### src/rtl/delay_unit_pkg.sv
// Shared types and default widths for the coarse delay stage.
package delay_unit_pkg;

  localparam int unsigned CNT_W_DEF = 32;
  localparam int unsigned PW_W_DEF  = 16;

  typedef enum logic [1:0] {
    IDLE  = 2'd0,
    ARMED = 2'd1,
    DELAY = 2'd2,
    PULSE = 2'd3
  } coarse_state_t;

endpackage

### src/rtl/trigger_edge_detect.sv
// Rising-edge detector for the external trigger with a registered,
// one-cycle edge output. With COARSE_DELAY_TRIG_SYNC_EN defined the
// trigger first passes through a two-flop synchronizer (+2 cycles latency).
module trigger_edge_detect (
  input  logic clk,
  input  logic rst,
  input  logic trig_i,
  output logic edge_o
);

  logic trig_s;
  logic prev_q;
  logic edge_q;

`ifdef COARSE_DELAY_TRIG_SYNC_EN
  logic [1:0] sync_q;

  // Two-flop synchronizer for the asynchronous external trigger
  always_ff @(posedge clk or posedge rst) begin
    if (rst) sync_q <= '0;
    else     sync_q <= {sync_q[0], trig_i};
  end

  assign trig_s = sync_q[1];
`else
  assign trig_s = trig_i;
`endif

  // Edge fires in the cycle the sample is 1 and the previous sample was 0
  always_ff @(posedge clk or posedge rst) begin
    if (rst) begin
      prev_q <= 1'b0;
      edge_q <= 1'b0;
    end else begin
      prev_q <= trig_s;
      edge_q <= trig_s & ~prev_q;
    end
  end

  assign edge_o = edge_q;

endmodule

### src/rtl/coarse_delay.sv
// Coarse delay stage: one-shot, armed trigger delay in whole clk cycles
// followed by a pulse of programmable width. Optional trigger
// synchronizer selected by macro COARSE_DELAY_TRIG_SYNC_EN.
module coarse_delay
  import delay_unit_pkg::*;
#(
  parameter int unsigned CNT_W = CNT_W_DEF,
  parameter int unsigned PW_W  = PW_W_DEF
) (
  input  logic             clk,
  input  logic             rst,
  input  logic             trigger_in,
  input  logic [CNT_W-1:0] coarse_delay_cycles,
  input  logic [PW_W-1:0]  pulse_width_cycles,
  input  logic             coarse_update,
  input  logic             arm,
  input  logic             abort,
  output logic             trigger_out,
  output logic             armed,
  output logic             busy,
  output logic [7:0]       missed_count
);

  coarse_state_t    state_q, state_d;
  logic [CNT_W-1:0] d_shadow_q;
  logic [PW_W-1:0]  w_shadow_q;
  logic [CNT_W-1:0] cnt_q, cnt_d;
  logic [PW_W-1:0]  w_act_q, w_act_d;
  logic [PW_W-1:0]  pcnt_q, pcnt_d;
  logic [7:0]       missed_q, missed_d;
  logic             edge_det;

  trigger_edge_detect u_edge (
    .clk    (clk),
    .rst    (rst),
    .trig_i (trigger_in),
    .edge_o (edge_det)
  );

  // Shadow registers: only written by the update strobe
  always_ff @(posedge clk or posedge rst) begin
    if (rst) begin
      d_shadow_q <= '0;
      w_shadow_q <= '0;
    end else if (coarse_update) begin
      d_shadow_q <= coarse_delay_cycles;
      w_shadow_q <= pulse_width_cycles;
    end
  end

  // State, counters and missed-edge counter registers
  always_ff @(posedge clk or posedge rst) begin
    if (rst) begin
      state_q  <= IDLE;
      cnt_q    <= '0;
      w_act_q  <= '0;
      pcnt_q   <= '0;
      missed_q <= '0;
    end else begin
      state_q  <= state_d;
      cnt_q    <= cnt_d;
      w_act_q  <= w_act_d;
      pcnt_q   <= pcnt_d;
      missed_q <= missed_d;
    end
  end

  // Next-state logic; counters hold (value-1) so D = 2^CNT_W-1 never overflows
  always_comb begin
    state_d  = state_q;
    cnt_d    = cnt_q;
    w_act_d  = w_act_q;
    pcnt_d   = pcnt_q;
    missed_d = missed_q;

    if (edge_det && (state_q == DELAY || state_q == PULSE) && missed_q != 8'hFF)
      missed_d = missed_q + 8'd1;

    case (state_q)
      IDLE: begin
        if (arm) state_d = ARMED;
      end
      ARMED: begin
        if (edge_det) begin
          w_act_d = w_shadow_q;
          if (d_shadow_q == '0) begin
            state_d = PULSE;
            pcnt_d  = (w_shadow_q == '0) ? '0 : w_shadow_q - PW_W'(1);
          end else begin
            state_d = DELAY;
            cnt_d   = d_shadow_q - CNT_W'(1);
          end
        end
      end
      DELAY: begin
        if (cnt_q == '0) begin
          state_d = PULSE;
          pcnt_d  = (w_act_q == '0) ? '0 : w_act_q - PW_W'(1);
        end else begin
          cnt_d = cnt_q - CNT_W'(1);
        end
      end
      PULSE: begin
        if (pcnt_q == '0) state_d = IDLE;
        else              pcnt_d  = pcnt_q - PW_W'(1);
      end
      default: state_d = IDLE;
    endcase

    if (abort) state_d = IDLE;
  end

  assign trigger_out  = (state_q == PULSE);
  assign armed        = (state_q == ARMED);
  assign busy         = (state_q == DELAY) || (state_q == PULSE);
  assign missed_count = missed_q;

endmodule

### config.mk
export PLATFORM = ihp-sg13g2
export DESIGN_NAME = coarse_delay
export DESIGN_NICKNAME = d
export VERILOG_FILES = /design/src/rtl/delay_unit_pkg.sv /design/src/rtl/trigger_edge_detect.sv /design/src/rtl/coarse_delay.sv
export SDC_FILE = /design/constraint.sdc
export NUM_CORES = 1
export LEC_CHECK = 0
export ABC_AREA = 1
export BUFFER_PORTS_ARGS = -buffer_cell sg13g2_buf_2
export CORE_ASPECT_RATIO = 1.5
export CORE_MARGIN = 20
export CORE_UTILIZATION = 54
export CTS_CLUSTER_SIZE = 6
export DETAILED_ROUTE_END_ITERATION = 10
export GPL_ROUTABILITY_DRIVEN = 0
export PLACE_DENSITY_LB_ADDON = 0.08
export SKIP_CTS_REPAIR_TIMING = 1
export SYNTH_ARGS = -nofsm -noshare
export SYNTH_HDL_FRONTEND = slang
export SYNTH_SLANG_ARGS = --single-unit
### constraint.sdc
create_clock -name clk -period 2.42 [get_ports clk]
set_input_delay 0 -clock clk [delete_from_list [all_inputs] [get_ports clk]]
set_output_delay 0 -clock clk [all_outputs]
set_load 0.05 [all_outputs]
### ihp-sg13g2_excerpts/config.mk
# Some lines of ihp-sg13g2/config.mk
# The design's config.mk overrides what is set with ?=.
export DONT_USE_CELLS += \
sg13g2_lgcp_1 \
sg13g2_sighold \
sg13g2_slgcp_1 \
sg13g2_dfrbp_2
export IO_PLACER_V ?= Metal2
export IO_PLACER_H ?= Metal3
export MIN_ROUTING_LAYER    ?= Metal2
export MAX_ROUTING_LAYER    ?= Metal5
### ihp-sg13g2_excerpts/tech.lef
# Some lines of ihp-sg13g2/lef/sg13g2_tech.lef
LAYER Metal2
  TYPE ROUTING ;
  DIRECTION VERTICAL ;
  PITCH 0.48 ;
  WIDTH 0.20 ;
END Metal2
LAYER Metal3
  TYPE ROUTING ;
  DIRECTION HORIZONTAL ;
  PITCH 0.42 ;
  WIDTH 0.20 ;
END Metal3
LAYER Metal4
  TYPE ROUTING ;
  DIRECTION VERTICAL ;
  PITCH 0.48 ;
  WIDTH 0.20 ;
END Metal4
LAYER Metal5
  TYPE ROUTING ;
  DIRECTION HORIZONTAL ;
  PITCH 0.42 ;
  WIDTH 0.20 ;
END Metal5
# Some lines of ihp-sg13g2/lef/sg13g2_stdcell.lef
SITE CoreSite
  CLASS CORE ;
  SIZE 0.48 BY 3.78 ;
END CoreSite
### ihp-sg13g2_excerpts/setRC.tcl
# Some lines of ihp-sg13g2/setRC.tcl
# Resistance in kohm and capacitance in pF, per um of wire. Final timing uses extracted values instead.
set_layer_rc -layer Metal2 -resistance 2.53519E-03 -capacitance 1.69121E-04
set_layer_rc -layer Metal3 -resistance 1.54329E-03 -capacitance 1.82832E-04
set_layer_rc -layer Metal4 -resistance 6.31424E-04 -capacitance 1.66454E-04
set_layer_rc -layer Metal5 -resistance 6.84051E-04 -capacitance 8.57431E-05
set_wire_rc -signal -resistance 2.07259E-03 -capacitance 1.73072E-04
set_wire_rc -clock -resistance 2.48603E-03 -capacitance 1.44812E-04
### ihp-sg13g2_excerpts/cells.lib
/* Excerpt of the cell library that the flow read, with its values unchanged. Cells: for some kinds
   of gate, the type with the most total area after synthesis of the first run. It also covers part
   of the worst setup path after layout of the first run. Delay tables are given for some arcs of
   that path. Further tables are examples, with their first few index points only. Everything else
   is left out. */
/* ihp-sg13g2/lib/sg13g2_stdcell_typ_1p20V_25C.lib */
library (sg13g2_stdcell_typ_1p20V_25C) {
  delay_model : table_lookup;
  capacitive_load_unit (1,pf);
  leakage_power_unit : "1pW";
  time_unit : "1ns";
  voltage_unit : "1V";
  input_threshold_pct_fall : 50;
  input_threshold_pct_rise : 50;
  nom_temperature : 25;
  nom_voltage : 1.2;
  output_threshold_pct_fall : 50;
  output_threshold_pct_rise : 50;
  slew_lower_threshold_pct_fall : 20;
  slew_lower_threshold_pct_rise : 20;
  slew_upper_threshold_pct_fall : 80;
  slew_upper_threshold_pct_rise : 80;
  operating_conditions (sg13g2_stdcell_typ_1p20V_25C) {
    process : 1;
    temperature : 25;
    voltage : 1.2;
  }
  lu_table_template (TIMING_DELAY_7x7ds1) {
    variable_1 : input_net_transition;
    variable_2 : total_output_net_capacitance;
  }
  power_lut_template (passive_POWER_7x1ds1) {
    variable_1 : input_transition_time;
  }
  cell (sg13g2_buf_1) {
    area : 7.2576;
    pin (X) {
      direction : "output";
      function : "A";
      timing () {
        related_pin : "A";
        timing_sense : positive_unate;
        timing_type : combinational;
        cell_rise (TIMING_DELAY_7x7ds1) {
          index_1 ("0.0186, 0.0966, 0.174, 0.3294, 0.6408, 1.263, 2.5074");
          index_2 ("0.001, 0.0234, 0.039, 0.0648, 0.108, 0.18, 0.3");
          values ( \
            "0.0497009, 0.115315, 0.158891, 0.230819, 0.350969, 0.551218, 0.884669", \
            "0.0829743, 0.149228, 0.192875, 0.26469, 0.385024, 0.585176, 0.91895", \
            "0.103788, 0.170779, 0.214343, 0.286279, 0.406452, 0.606907, 0.940268", \
            "0.132908, 0.202704, 0.246186, 0.317797, 0.437829, 0.63809, 0.971759", \
            "0.172056, 0.249008, 0.292117, 0.363637, 0.483223, 0.683356, 1.01661", \
            "0.224761, 0.315172, 0.358203, 0.429152, 0.5489, 0.747993, 1.08054", \
            "0.295565, 0.406667, 0.45348, 0.525325, 0.64542, 0.845755, 1.1786" \
          );
        }
      }
    }
    pin (A) {
      direction : "input";
      capacitance : 0.00226339;
      rise_capacitance : 0.00229273;
      fall_capacitance : 0.00223405;
    }
  }
  cell (sg13g2_dfrbpq_1) {
    area : 48.9888;
    cell_leakage_power : 510.516;
    pin (Q) {
      direction : "output";
      function : "IQ";
    }
    pin (CLK) {
      direction : "input";
      capacitance : 0.00276968;
      rise_capacitance : 0.00296935;
      fall_capacitance : 0.00253673;
      internal_power () {
        rise_power (passive_POWER_7x1ds1) {
          index_1 ("0.0186, 0.0966");
          values ( \
            "0.0110468, 0.0106605" \
          );
        }
      }
    }
    pin (D) {
      direction : "input";
      capacitance : 0.00141962;
      rise_capacitance : 0.00140953;
      fall_capacitance : 0.00142972;
    }
    pin (RESET_B) {
      direction : "input";
      capacitance : 0.00508666;
      rise_capacitance : 0.00509659;
      fall_capacitance : 0.00507838;
    }
    ff (IQ,IQN) {
      clear : "RESET_B'";
      clocked_on : "CLK";
      next_state : "D";
    }
  }
  cell (sg13g2_inv_1) {
    area : 5.4432;
    pin (Y) {
      direction : "output";
      function : "!(A)";
      timing () {
        related_pin : "A";
        timing_sense : negative_unate;
        timing_type : combinational;
        cell_fall (TIMING_DELAY_7x7ds1) {
          index_1 ("0.0186, 0.0966, 0.174, 0.3294, 0.6408, 1.263, 2.5074");
          index_2 ("0.001, 0.0234, 0.039, 0.0648, 0.108, 0.18, 0.3");
          values ( \
            "0.0198838, 0.0721482, 0.106608, 0.163526, 0.258838, 0.417664, 0.68239", \
            "0.0396842, 0.11785, 0.155482, 0.21366, 0.309006, 0.467732, 0.732414", \
            "0.0504068, 0.151895, 0.196172, 0.259858, 0.357974, 0.517016, 0.781368", \
            "0.0639681, 0.20284, 0.259958, 0.33725, 0.447722, 0.613551, 0.87889", \
            "0.0825663, 0.278092, 0.355484, 0.457674, 0.59548, 0.788178, 1.07181", \
            "0.10692, 0.382434, 0.493138, 0.633677, 0.820791, 1.06594, 1.40599", \
            "0.138582, 0.518518, 0.678865, 0.883179, 1.1421, 1.4823, 1.92415" \
          );
        }
      }
    }
    pin (A) {
      direction : "input";
      capacitance : 0.00286745;
      rise_capacitance : 0.0029192;
      fall_capacitance : 0.00281571;
    }
  }
  cell (sg13g2_nand2_1) {
    area : 7.2576;
    cell_leakage_power : 81.2456;
    pin (Y) {
      direction : "output";
      function : "!(A*B)";
    }
    pin (A) {
      direction : "input";
      capacitance : 0.00288593;
      rise_capacitance : 0.00292764;
      fall_capacitance : 0.00284422;
    }
    pin (B) {
      direction : "input";
      capacitance : 0.00297812;
      rise_capacitance : 0.00309603;
      fall_capacitance : 0.0028602;
    }
  }
  cell (sg13g2_o21ai_1) {
    area : 9.072;
    cell_leakage_power : 126.64;
    pin (Y) {
      direction : "output";
      function : "!((A1+A2)*B1)";
    }
    pin (A1) {
      direction : "input";
      capacitance : 0.00337155;
      rise_capacitance : 0.00346418;
      fall_capacitance : 0.00327892;
    }
    pin (A2) {
      direction : "input";
      capacitance : 0.0033406;
      rise_capacitance : 0.00352754;
      fall_capacitance : 0.00315366;
    }
    pin (B1) {
      direction : "input";
      capacitance : 0.00320963;
      rise_capacitance : 0.00329962;
      fall_capacitance : 0.00311964;
    }
  }
}
# ---- Word level (Yosys, flattened, before mapping)
# Index checks and enable logic that the tools add are counted.
dict set report classes {
  n_reduce_logical 15
  n_eq_ne 14
  bitwise_logic 2
  n_addsub 6
  mux 18
}
# operator count
set ops {}
lappend ops {{two-way mux 16 bit} 6}
lappend ops {{two-way mux 32 bit} 3}
lappend ops {{zero test 32 bit} 2}
lappend ops {{case mux 32 bit (2 select lines)} 1}
lappend ops {{subtractor 32 x 1 -> 32 bit, second input constant} 2}
lappend ops {{zero test 16 bit} 3}
lappend ops {{case mux 16 bit (3 select lines)} 1}
lappend ops {{subtractor 16 x 1 -> 16 bit, second input constant} 3}
lappend ops {{two-way mux 2 bit} 5}
lappend ops {{adder 8 x 1 -> 8 bit, second input constant} 1}
lappend ops {{inequality test 2 bit, second input constant} 4}
lappend ops {{inequality test 8 bit, second input constant} 1}
lappend ops {{case mux 2 bit (4 select lines)} 1}
lappend ops {{AND reduction 4 bit} 2}
lappend ops {{inequality test 3 x 2 -> 1 bit, second input constant} 2}
lappend ops {{inequality test 3 bit, second input constant} 2}
lappend ops {{AND reduction 5 bit} 1}
lappend ops {{== test 2 bit, second input constant} 2}
lappend ops {{inequality test 2 x 1 -> 1 bit, second input constant} 2}
lappend ops {{nonzero test 3 bit} 1}
lappend ops {{== test 2 x 1 -> 1 bit, second input constant} 1}
lappend ops {{logical AND 1 bit} 2}
lappend ops {{zero test 2 bit} 1}
lappend ops {{AND reduction 2 bit} 1}
lappend ops {{5 further kinds} 5}
dict set report word_totals {
  in_bits 54
  out_inout_bits 11
  wordCells 64
  regBits 124
}

# ---- Logic depth before layout (Yosys ltp)
# Gate-level depths: netlist of the first run.
dict set report logic_depth {
  ltp_word 5
  ltp_mapped 21
  depth_no_buf 20
}

# ---- Cells and area by module
# From an unflattened synthesis of the first run, not the netlist that was laid out.
dict set report unflattened {
  cells_unflattened 876
  hier_area_um2 12228.6
}
# module instances seq_area_each_um2 area_per_inst_um2 cells_each
set by_module_without_submodules {}
lappend by_module_without_submodules {coarse_delay 1 5976.6 12107.0 871}
lappend by_module_without_submodules {trigger_edge_detect 1 98.0 121.6 5}

# ---- Worst setup path before layout of the first run
# Ideal clock, no wire load.
dict set report synth_timing {
  path_type {reg-to-reg}
  from {register state_q[1]}
  to {register cnt_q[30]}
  t_required_ns 2.302
  setup_time_ns 0.118
  period_less_slack_ns 2.121
  path_slack_ns 0.299
  path_buffers 2
  t_arrival_ns 2.003
  stages_incl_launch_ff 15
  cell_sequence {dfrbpq_1 nand2_2 buf_8 o21ai_1 nand4_1 nor3_2 nand4_1 nor3_2 nand4_1 buf_4 nor3_2 nand2_1 nand2b_1 nand3_1 nor2b_1}
}
dict set report synth_via {
  elab_chain_cells 3
  word_cells_on_any_way 8
  classes_between {eq/ne (5); mux (1); reduce/logical (2)}
}
# element line
set synth_lines {}
lappend synth_lines {{start: declaration} coarse_delay.sv:24} ;# coarse_state_t state_q, state_d;
lappend synth_lines {{start signal: assignment} coarse_delay.sv:60} ;# state_q <= state_d;
lappend synth_lines {{== test 2 bit or == test 2 x 1 -> 1 bit (tied branches)} coarse_delay.sv:79} ;# case (state_q)
lappend synth_lines {{inequality test 2 bit (no line) (tied with other cells)} --}
lappend synth_lines {{AND reduction 4 bit (no line)} --}
lappend synth_lines {{end signal: assignment} coarse_delay.sv:61} ;# cnt_q <= cnt_d;
lappend synth_lines {{end: declaration} coarse_delay.sv:27} ;# logic [CNT_W-1:0] cnt_q, cnt_d;
# Parallel ways exist; a longest one is shown, timed or not.
# A chain may end at the register's enable or synchronous reset.

# ---- Worst setup path after layout of the first run
dict set report layout_timing {
  from {register state_q[0]}
  to {register cnt_q[31]}
}
# Same word-level chain as after synthesis.

# ---- Use of the excerpt's cells after synthesis of the first run
# cell_type count area_um2
set synth_cells_by_type {}
lappend synth_cells_by_type {dfrbpq_1 124 6074.6}
lappend synth_cells_by_type {o21ai_1 145 1315.4}
lappend synth_cells_by_type {nand2_1 161 1168.5}
lappend synth_cells_by_type {inv_1 133 723.9}
lappend synth_cells_by_type {buf_1 26 188.7}
lappend synth_cells_by_type {{other types (29)} 281 2724.9}
lappend synth_cells_by_type {{all cells} 870 12196.1}

# ---- Slew, load and delay along the final worst setup path of the first run
# Extracted parasitics: loads include the wires, and delays are computed at the effective capacitance, not at the whole load.
dict set report layout_launch {
  path_type {reg-to-reg}
  launch_clk_at_ns 0.3614
}
# cell_type arc edges input_wire_delay_ns input_slew_ns fanout load_cap_pF arc_delay_ns
set layout_path_arcs {}
lappend layout_path_arcs {dfrbpq_2 {CLK to Q} {rise to rise} 0.0000 0.0249 5 0.0416 0.2335}
lappend layout_path_arcs {inv_8 {A to Y} {rise to fall} 0.0010 0.0945 4 0.0217 0.0402}
lappend layout_path_arcs {nand2_2 {A to Y} {fall to rise} 0.0004 0.0264 6 0.0290 0.0640}
lappend layout_path_arcs {buf_1 {A to X} {rise to rise} 0.0005 0.0759 5 0.0190 0.1272}
lappend layout_path_arcs {buf_1 {A to X} {rise to rise} 0.0002 0.0854 7 0.0313 0.1661}
lappend layout_path_arcs {nand2_1 {A to Y} {rise to fall} 0.0002 0.1333 1 0.0044 0.0774}
lappend layout_path_arcs {o21ai_1 {B1 to Y} {fall to rise} 0.0000 0.0556 2 0.0084 0.0664}
lappend layout_path_arcs {inv_1 {A to Y} {rise to fall} 0.0001 0.1226 1 0.0073 0.0674}
lappend layout_path_arcs {nor3_2 {B to Y} {fall to rise} 0.0001 0.0462 2 0.0087 0.1079}
lappend layout_path_arcs {nand4_1 {C to Y} {rise to fall} 0.0001 0.1074 2 0.0098 0.1796}
lappend layout_path_arcs {nor3_2 {B to Y} {fall to rise} 0.0001 0.1595 4 0.0150 0.1679}
lappend layout_path_arcs {nand4_1 {A to Y} {rise to fall} 0.0002 0.1359 1 0.0070 0.1449}
lappend layout_path_arcs {buf_2 {A to X} {fall to fall} 0.0001 0.1242 8 0.0378 0.1561}
lappend layout_path_arcs {nor3_2 {B to Y} {fall to rise} 0.0011 0.0720 5 0.0220 0.1766}
lappend layout_path_arcs {nand3_1 {A to Y} {rise to fall} 0.0001 0.1685 2 0.0084 0.1392}
lappend layout_path_arcs {nand2_1 {A to Y} {fall to rise} 0.0001 0.1111 1 0.0038 0.0568}
lappend layout_path_arcs {nand3_1 {A to Y} {rise to fall} 0.0000 0.0432 1 0.0041 0.0716}
lappend layout_path_arcs {nand2_1 {A to Y} {fall to rise} 0.0000 0.0697 1 0.0029 0.0430}
dict set report layout_capture {
  t_arrival_ns 2.4515
  t_required_ns 2.6630
  path_slack_ns 0.2115
}

==> results of run 1 <==
[worst paths after layout]
path	from	endpoint	slack, ns
worst max-delay path	state_q[0]$_DFFE_PP0P_	cnt_q[31]$_DFFE_PP0P_	0.21
worst min-delay path	coarse_update	d_shadow_q[0]$_DFFE_PP0P_	0.01
worst max register to register	state_q[0]$_DFFE_PP0P_	cnt_q[31]$_DFFE_PP0P_	0.21
worst min register to register	u_edge.prev_q$_DFF_PP0_	u_edge.edge_o$_DFF_PP0_	0.23
max in group asynchronous	rst	d_shadow_q[3]$_DFFE_PP0P_	1.27
min in group asynchronous	rst	u_edge.prev_q$_DFF_PP0_	0.39
[cell type report]
class                   instances  area [um^2]  area share
clock buffers                  49         1500      0.0966
clock inverters                 4         21.8     0.00140
inverters                     138          778      0.0500
multi-input cells             575         5090       0.327
flip-flops and latches        124         6080       0.390
repair buffers                203         2100       0.135
[cells in the final DEF, fill, tap and decap left out, drive strengths merged, types with 26 or more instances in the layout]
master	count
o21ai	145
inv	142
nand2	168
a21oi	48
dlygate4sd3	55
dfrbpq	124
nor3	26
nor2	86
buf	197
[cell families (layout without fill, tap and decap cells)]
group / after synthesis / count (layout)
AOI/OAI and AO/OA: 217 / 217
and+or+nand+nor: 346 / 346
xor gates and xnor gates: 11 / 11
muxes: 1 / 1
buffers and inverters: 171 / 394
DFF: 124 / 124
[worst register-to-register path, stage by stage (launching register included)]
cell	delay (ns)
dfrbpq_2	0.23
inv_8	0.04
nand2_2	0.06
buf_1	0.13
buf_1	0.17
nand2_1	0.08
o21ai_1	0.07
inv_1	0.07
nor3_2	0.11
nand4_1	0.18
nor3_2	0.17
nand4_1	0.15
buf_2	0.16
nor3_2	0.18
nand3_1	0.14
nand2_1	0.06
nand3_1	0.07
nand2_1	0.04
[stage by stage]
stage	hold slack [ns]	instance area [um^2]
6_report	0.0148	15600
5_1_grt	0.0243	15600
4_1_cts	-0.288	14600
3_5_place_dp	0.0988	13100
3_3_place_gp	0.0964	13100
2_1_floorplan	0.0322	12200
[metal layers]
metal,track usage,part of all wire,up-vias
Metal2,0.247,0.60,2884
Metal4,0.00465,0.049,2
Metal3,0.112,0.35,200
Metal5,0,0.00074,-
Metal1,-,-,3368
[sequential cells by signal, indices dropped and copies added (netlist names)]
name           count
u_edge.prev_q      1
pcnt_q            16
u_edge.edge_o      1
cnt_q             32
d_shadow_q        32
w_act_q           16
w_shadow_q        16
state_q            2
missed_count       8
[power groups by stage]
| stage | Combinational [uW] | Sequential (uW) | Clock, uW |
|---|---|---|---|
| after detailed placement | 1840 | 3880 | 0 |
| after global placement | 1780 | 3870 | 0 |
| after global routing | 2180 | 3920 | 2850 |
| final | 1960 | 3880 | 2730 |
| after CTS | 1870 | 3870 | 2750 |
| after floorplan | 1360 | 3870 | 0 |
==> key figures, run 1 <==
Route
  • Total routed wirelength: 24400 um
  • Drt wl/cell: 22.3 um
  • Metal4 WL: 1200 um
  • DRT iter0 DRCs: 379
  • Pre-Repair DR Iteration Count: 5
  • Post-DRT Antenna Nets: 0
  • Metal2 wire length: 14600 um
  • DRC: 0
  • Vias: 6454
  • Metal3 WL post-DR: 8630 um
  • Vias per cell: 5.90

Synth
  • Area leader, netlist: dfrbpq_1
  • Synth top area share: 0.498
  • Commonest register cell after synthesis: dfrbpq_1
  • Post-synthesis average cell area: 14.0 um^2
  • Post-synthesis mux area share: 0.00149
  • Synth cell types: 34
  • Synth warn: 1
  • Synth Net Count: 924
  • Complex-gate fraction of the synthesized area: 0.168
  • Synth area leaders: dfrbpq_1 50%, o21ai_1 11%, nand2_1 9.6%
  • Cells after Synth: 870
  • XOR/XNOR Fraction of Synth Area: 0.0131
  • Register area share after synthesis: 0.498
  • Largest family of logic cells by synthesized area: simple AND/OR/NAND/NOR gates
  • Most common cell in the synthesized netlist: nand2_1
  • Area share of and/or/nand/nor cells after synthesis: 0.232
  • Leading cell types by count after synthesis: 161 x nand2_1, 145 x o21ai_1, 133 x inv_1
  • Seq cells post-synth: 124
  • Syn Std Cell Area: 12200 um^2

Clock tree
  • Num Clock Sinks: 124
  • Clock root cell: buf_8
  • CTS Buf Count: 49
  • Deepest clock path buffer count: 3
  • Worst-path clk slew: 0.03 ns
  • Later-pin clock latency in the skew report: 0.36 ns
  • H-tree levels: 5
  • CTS tree: done

Finish
  • Antenna cells: 0
  • # fillers: 1016
  • Post-Layout Cell Count: 1093
  • Final core utilization: 0.716
  • Area grow syn2layout: 27.6%
  • Nets: 1145
  • Share of cells above drive strength 1: 0.142

Floorplan
  • Core area: 21700 um^2
  • DIE AREA: 36500 um^2
  • Tapcell Cnt: 0
  • # rows: 47
  • # IOs: 65
  • DIE HEIGHT: 224 um
  • Effective utilization at floorplan: 0.561
  • Width of the die: 163 um

Global route
  • First-pass GRT wire length: 37200 um
  • Grt ovf: 0
  • Gr usage total: 0.0869
  • Number of global-route vias before repair: 5820
  • Pin count of the biggest net entering global routing: 17
  • Initial antenna violation count: 0

Power
  • Leakage: 0.506 uW
  • Clock power share: 0.319
  • Total Power: 8560 uW
  • Peak VDD IR: 18.5 mV
  • Switching Power: 2250 uW
  • Comb power frac: 0.228
  • Sw Share: 0.263
  • PwrDens: 550 nW/um^2
  • Reg power frac: 0.453
  • Cell-internal power: 6310 uW

Critical path
  • Crit. End Element: flip-flop
  • Critical path type: flip-flop to flip-flop
  • Worst setup SP type: flip-flop
  • Critical Path Max Stage Delay: 0.23 ns
  • Crit path buf inv count: 5
  • WP depth: 17
  • Critical path required time: 2.66 ns
  • Slowest cell on the critical path: dfrbpq_2
  • Register-to-Register Path Depth: 17
  • Crit-path cells: inv_8, nand2_2, buf_1, buf_1, nand2_1, o21ai_1, inv_1, nor3_2, nand4_1, nor3_2, nand4_1, buf_2, nor3_2, nand3_1, nand2_1, nand3_1, nand2_1
  • WP data arrival: 2.45 ns
  • Crit Path Max Fanout: 8
  • Worst path top cell family by delay: simple AND/OR/NAND/NOR gates

Status
  • Failing checks: fanout limit
  • Status: finished, violations left

STA
  • Headroom to the max-slew limit: 0.876
  • Setup ws final: 0.211 ns
  • TNS Setup: 0 ns
  • Post-Route Skew: 0.00816 ns
  • Final period util: 0.913
  • Tmin final: 2.21 ns
  • Slew @ Worst Pin: 0.312 ns
  • Final setup viols: 0
  • Slew Viols, Final: 0
  • Max-fanout violation count: 1
  • Fin. Hold Viols: 0
  • Fmax: 453 MHz

Place
  • PortBufs: 64
  • Post-DP HPWL: 18200 um
  • Placement Setup Slack: 0.000620 ns
  • Placed instance count: 978

Min path
  • Hold Crit Class: input port to flip-flop
  • Hold depth: 4

Run
  • Max cap viols: 0
Note: power is estimated with default switching activity, not from simulation.
==> run 2, diff against run 1 <==
--- a/config.mk
+++ b/config.mk
@@ -14,4 +14,5 @@
 export DETAILED_ROUTE_END_ITERATION = 10
 export GPL_ROUTABILITY_DRIVEN = 0
+export GPL_TIMING_DRIVEN = 0
 export PLACE_DENSITY_LB_ADDON = 0.08
 export SKIP_CTS_REPAIR_TIMING = 1
==> constraint.sdc (replaced) <==
create_clock -name clk -period 2.42 [get_ports clk]
set_input_delay 0 -clock clk [delete_from_list [all_inputs] [get_ports clk]]
set_output_delay 0 -clock clk [all_outputs]
set_load 0.01 [all_outputs]
==> run 2 against run 1 <==
  * The flow finishes with violations (hold timing, fanout limit)
  * Total power increased by 3.3%
  * Clock skew is 0.00061 ns higher
  * Non-clock buffer count grew 48
  * Sequential cell count is the same
  * Global-route usage is 1.3 points higher
  * Critical path depth grew 2
  * Setup slack got worse by 0.13 ns
  * Utilization increased by 2.6 points
  * Die area did not move
  * Cell area up 3.6%
  * Largest power group unchanged
  * Highest routed layer is now Metal4
==> key figures, run 2 (synthesis gave the netlist of run 1 again) <==
Status
  • Status: finished, violations left
  • Failing checks: hold timing, fanout limit

STA
  • Fin. Hold Viols: 1 (+1)
  • Final setup viols: 0 (unchanged)
  • Headroom to the max-slew limit: 0.885 (+0.00945)
  • Slew @ Worst Pin: 0.288 ns (-0.0237 ns)
  • Slew Viols, Final: 0 (unchanged)
  • Tmin final: 2.33 ns (+0.126 ns)
  • Hold slack: -0.00721 ns (-0.0220 ns)
  • Max-fanout violation count: 1 (unchanged)
  • RSZ-0062 raised after global routing: true
  • Fmax: 428 MHz (-5.4%)
  • Post-Route Skew: 0.00877 ns (+0.000611 ns)
  • Final period util: 0.965 (+0.0520)

Clock tree
  • Clock root cell: buf_8
  • CTS tree: done
  • Deepest clock path buffer count: 3 (unchanged)
  • Worst-path clk slew: 0.02 ns (about the same)
  • CTS Buf Count: 49 (unchanged)
  • Later-pin clock latency in the skew report: 0.37 ns (about the same)
  • Num Clock Sinks: 124 (unchanged)
  • H-tree levels: 5 (unchanged)

Finish
  • Most frequent cells in the layout: 151 x nand2_1, 145 x o21ai_1, 136 x inv_1, 122 x dfrbpq_1, 104 x buf_1
  • Commonest non-fill, non-tap cell in the layout: nand2_1
  • Nets: 1193 (+4.2%)
  • Largest regs: cnt_q (32), d_shadow_q (32)
  • Antenna cells: 0 (unchanged)
  • Area grow syn2layout: 32.3%
  • Share of cells above drive strength 1: 0.168 (+0.0265)
  • Final core utilization: 0.742 (+0.0260)

Critical path
  • Critical path required time: 2.67 ns (about the same)
  • Register-to-Register Path Depth: 19 (+2)
  • Crit. End Element: flip-flop
  • Critical path type: flip-flop to flip-flop
  • Worst path top cell family by delay: simple AND/OR/NAND/NOR gates
  • WP depth: 19 (+2)
  • WP data arrival: 2.58 ns (+0.13 ns)
  • Worst setup SP type: flip-flop
  • Critical Path Max Stage Delay: 0.20 ns (-0.03 ns)
  • Crit-path cells: inv_8, nand2_2, buf_8, nand2_2, nand2_2, nor2_2, nand4_1, buf_4, nor3_2, nand4_1, buf_2, nor3_2, nand4_1, buf_4, nor3_2, nand3_1, nand2_1, nand3_1, nand2_1
  • Crit Path Max Fanout: 8 (unchanged)
  • Slowest cell on the critical path: dfrbpq_2
  • Crit path buf inv count: 5 (unchanged)

Route
  • Vias: 6907 (+7.0%)
  • DRC: 0 (unchanged)
  • DRT iter0 DRCs: 408 (+7.7%)
  • Pre-Repair DR Iteration Count: 5 (unchanged)
  • Vias per cell: 6.05 (+2.5%)
  • Total routed wirelength: 28200 um (+15%)
  • Drt wl/cell: 24.7 um (+10%)
  • Post-DRT Antenna Nets: 0 (unchanged)

Floorplan
  • # IOs: 65 (unchanged)
  • Core area: 21700 um^2 (unchanged)
  • Width of the die: 163 um (unchanged)
  • # rows: 47 (unchanged)
  • DIE HEIGHT: 224 um (unchanged)
  • Tapcell Cnt: 0 (unchanged)
  • DIE AREA: 36500 um^2 (unchanged)
  • Effective utilization at floorplan: 0.561 (unchanged)

Place
  • Post-DP HPWL: 20700 um (+14%)
  • PortBufs: 63 (-1.6%)

Power
  • Leakage: 0.485 uW (-4.1%)
  • PwrDens: 548 nW/um^2 (-0.36%)
  • Peak VDD IR: 7.26 mV (-61%)

Global route
  • First-pass GRT wire length: 41500 um (+12%)
  • Gr usage total: 0.0996 (+0.0126)
  • Number of global-route vias before repair: 6246 (+7.3%)
  • Pin count of the biggest net entering global routing: 17 (unchanged)
  • Initial antenna violation count: 0 (unchanged)
  • Grt ovf: 0 (unchanged)

Min path
  • Hold Crit Class: input port to flip-flop
  • Hold depth: 3 (-1)

Run
  • Max cap viols: 0 (unchanged)
run 2: worst reg2reg max path, delay by kind of cell, from the launching register on:
kind | cells | stage delay, ns
AND/OR/NAND/NOR | 14 | 1.47
buffers and inverters | 5 | 0.53
flip-flops | 1 | 0.20
run 2: layout make-up:
class,instances,area (um^2)
inverters,138,780
repair buffers,219,2330
multi-input cells,575,5140
clock inverters,4,21.8
clock buffers,49,1500
flip-flops and latches,124,6080
fillers,947,5620
plain buffers,32,276
run 2: through the flow:
step | instance area (um^2) | setup TNS, ns | setup WS (ns) | total power, uW | std cells
2_1_floorplan | 12200 | 0 | 0.0899 | 5160 | 870
6_report | 16100 | 0 | 0.0856 | 8840 | 1141
3_3_place_gp | 12800 | -90.20 | -0.731 | 5620 | 933
4_1_cts | 14700 | -32.65 | -0.921 | 8540 | 1037
5_1_grt | 16100 | -0.228 | -0.0409 | 9240 | 1141
3_5_place_dp | 13100 | -31.98 | -0.903 | 5770 | 984
run 2: worst paths after layout:
kind                       slack, ns                         end               startpoint
setup / recovery                0.09       cnt_q[31]$_DFFE_PP0P_   state_q[0]$_DFFE_PP0P_
min in group asynchronous       0.05  d_shadow_q[29]$_DFFE_PP0P_                      rst
hold reg to reg                 0.24     u_edge.edge_o$_DFF_PP0_  u_edge.prev_q$_DFF_PP0_
setup reg to reg                0.09       cnt_q[31]$_DFFE_PP0P_   state_q[0]$_DFFE_PP0P_
max in group asynchronous       1.61   d_shadow_q[2]$_DFFE_PP0P_                      rst
hold / removal                -0.007  w_shadow_q[15]$_DFFE_PP0P_            coarse_update
run 2: layer usage:
metal / wire length [um] / vias to the layer above / global-route usage
Metal5: 0 / - / 0
Metal4: 2380 / 0 / 0.00990
Metal3: 9880 / 316 / 0.127
Metal2: 15900 / 3135 / 0.279
Metal1: - / 3456 / -
run 2: power by group:
| part | internal (uW) | switching (uW) |
|---|---|---|
| clock | 1960 | 799 |
| sequential | 3600 | 275 |
| combinational | 916 | 1290 |
| total | 6480 | 2360 |
==> run 3, diff against run 2 <==
Settings changed: CELL_PAD_IN_SITES_DETAIL_PLACEMENT from default to 2, CELL_PAD_IN_SITES_GLOBAL_PLACEMENT from default to 2, CORE_UTILIZATION 54 to 34, HOLD_SLACK_MARGIN from default to 0.12.
==> run 3 against run 2 <==
  * The run ends with fanout limit, setup timing unresolved
  * Via count up 0.58%
  * Sequential share of layout area down 0.89 points
  * Wire length increased by 28%
  * Global-route usage down 1.3 points
  * First-iteration DRC count decreased by 18%
  * Utilization shrank 27 points
  * Sequential cell count did not move
  * Combinational power increased by 9%
  * Worst hold slack improved by 0.11 ns
  * Largest cell class unchanged
  * Highest routed layer unchanged
==> key figures, run 3 (synthesis gave the netlist of run 1 again) <==
Place
  • Post-DP HPWL: 27000 um (+30%)
  • PortBufs: 63 (unchanged)
  • Placement Setup Slack: -1.29 ns (-0.382 ns)

STA
  • Slew Viols, Final: 0 (unchanged)
  • Headroom to the max-slew limit: 0.879 (-0.00600)
  • Final setup viols: 1 (+1)
  • Max-fanout violation count: 1 (unchanged)
  • Fin. Hold Viols: 0 (-1)
  • RSZ-0062 raised after global routing: true
  • Setup ws final: -0.0193 ns (-0.105 ns)
  • Tmin final: 2.44 ns (+0.105 ns)
  • Post-Route Skew: 0.00564 ns (-0.00313 ns)
  • Fmax: 410 MHz (-4.3%)
  • Final period util: 1.01 (+0.0434)
  • Slew @ Worst Pin: 0.303 ns (+0.0150 ns)

Global route
  • Number of global-route vias before repair: 6772 (+8.4%)
  • Grt ovf: 0 (unchanged)
  • Initial antenna violation count: 0 (unchanged)
  • Pin count of the biggest net entering global routing: 17 (unchanged)
  • First-pass GRT wire length: 51200 um (+23%)
  • Gr usage total: 0.0869 (-0.0126)

Finish
  • Antenna cells: 0 (unchanged)
  • Nets: 1219 (+2.2%)
  • Share of cells above drive strength 1: 0.176 (+0.00739)
  • Area grow syn2layout: 35.5%
  • Final core utilization: 0.473 (-0.269)
  • Most frequent cells in the layout: 149 x nand2_1, 145 x o21ai_1, 136 x inv_1, 122 x dfrbpq_1, 119 x buf_1
  • Largest regs: cnt_q (32), d_shadow_q (32)
  • Commonest non-fill, non-tap cell in the layout: nand2_1

Clock tree
  • Clock root cell: buf_8
  • CTS tree: done
  • Worst-path clk slew: 0.02 ns (about the same)
  • Deepest clock path buffer count: 3 (unchanged)
  • Num Clock Sinks: 124 (unchanged)
  • Later-pin clock latency in the skew report: 0.37 ns (about the same)
  • H-tree levels: 5 (unchanged)
  • CTS Buf Count: 49 (unchanged)

Route
  • Drt wl/cell: 31.0 um (+26%)
  • Total routed wirelength: 36200 um (+28%)
  • DRC: 0 (unchanged)
  • Post-DRT Antenna Nets: 0 (unchanged)
  • Pre-Repair DR Iteration Count: 4 (-1)
  • DRT iter0 DRCs: 334 (-18%)
  • Metal2 wire length: 23600 um (+49%)
  • Vias: 6947 (+0.58%)
  • Vias per cell: 5.95 (-1.7%)
  • Metal3 WL post-DR: 11600 um (+17%)
  • Metal4 WL: 959 um (-60%)

Floorplan
  • Core area: 34900 um^2 (+61%)
  • DIE AREA: 52900 um^2 (+45%)
  • # rows: 60 (+28%)
  • Width of the die: 195 um (+20%)
  • # IOs: 65 (unchanged)
  • DIE HEIGHT: 272 um (+21%)
  • Effective utilization at floorplan: 0.349 (-0.212)
  • Tapcell Cnt: 0 (unchanged)

Critical path
  • Worst setup SP type: flip-flop
  • WP data arrival: 2.69 ns (+0.11 ns)
  • Critical path type: flip-flop to flip-flop
  • Crit. End Element: flip-flop
  • Crit Path Max Fanout: 8 (unchanged)
  • Critical path required time: 2.67 ns (about the same)

Power
  • Total Power: 9060 uW (+2.5%)
  • Leakage: 1.23 uW (+150%)
  • Peak VDD IR: 7.73 mV (+6.4%)
  • PwrDens: 548 nW/um^2 (about the same)

Run
  • Max cap viols: 0 (unchanged)

Min path
  • Hold Crit Class: input port to flip-flop

Status
  • Status: finished, violations left
  • Failing checks: fanout limit, setup timing
## run 3: worst paths after layout
check                                              from                    endpoint  cells after the start  slack [ns]
worst max-delay path             state_q[1]$_DFFE_PP0P_       cnt_q[30]$_DFFE_PP0P_                     19       -0.02
worst min-delay path                      coarse_update  d_shadow_q[31]$_DFFE_PP0P_                      3        0.10
worst max register to register   state_q[1]$_DFFE_PP0P_       cnt_q[30]$_DFFE_PP0P_                     19       -0.02
worst min register to register  u_edge.prev_q$_DFF_PP0_     u_edge.edge_o$_DFF_PP0_                      1        0.24
max in group asynchronous                           rst  d_shadow_q[10]$_DFFE_PP0P_                      7        1.14
min in group asynchronous                           rst      w_act_q[9]$_DFFE_PP0P_                      4        0.48
## run 3: cell type report
| type | count | area, um^2 |
|---|---|---|
| timing repair buffer | 245 | 2640 |
| clock buffer | 49 | 1500 |
| clock inverter | 4 | 21.8 |
| buffer | 32 | 305 |
| sequential | 124 | 6080 |
| multi-input combinational | 575 | 5190 |
| fill | 2337 | 18400 |
| inverter | 138 | 780 |
## run 3: metal layers
layer / track usage / part of all wire
Metal3: 0.0989 / 0.32
Metal5: 0 / 0
Metal4: 0.00501 / 0.027
Metal2: 0.266 / 0.65
## run 3: power by group
part / switching, uW / total [uW] / internal, uW
sequential: 283 / 3880 / 3600
combinational: 1420 / 2400 / 977
clock: 813 / 2780 / 1960
total: 2520 / 9060 / 6540
## run 3: critical path: stages, from the launching register on
cell and delay [ns]:
dfrbpq_2 0.20, buf_4 0.10, buf_8 0.09, nand3_1 0.05
nand2_2 0.07, nor2_2 0.10, nand4_1 0.13, buf_4 0.12
nor3_2 0.16, nand4_1 0.13, buf_4 0.12, nor3_2 0.15
nand4_1 0.18, buf_4 0.14, nor3_2 0.15, buf_2 0.13
nand2_2 0.05, nand2b_1 0.06, nand3_1 0.08, nor2b_2 0.10
## run 3: per-stage QoR
stage / TNS (ns) / cells / hold WS, ns / area [um^2]
finish: -0.0193 / 1167 / 0.101 / 16500
global route: -2.14 / 1167 / 0.118 / 16500
CTS: -50.75 / 1038 / -0.294 / 14700
detailed placement: -50.62 / 985 / 0.101 / 13100
global placement: -122.24 / 933 / 0.0970 / 12800
floorplan: 0 / 870 / 0.0322 / 12200
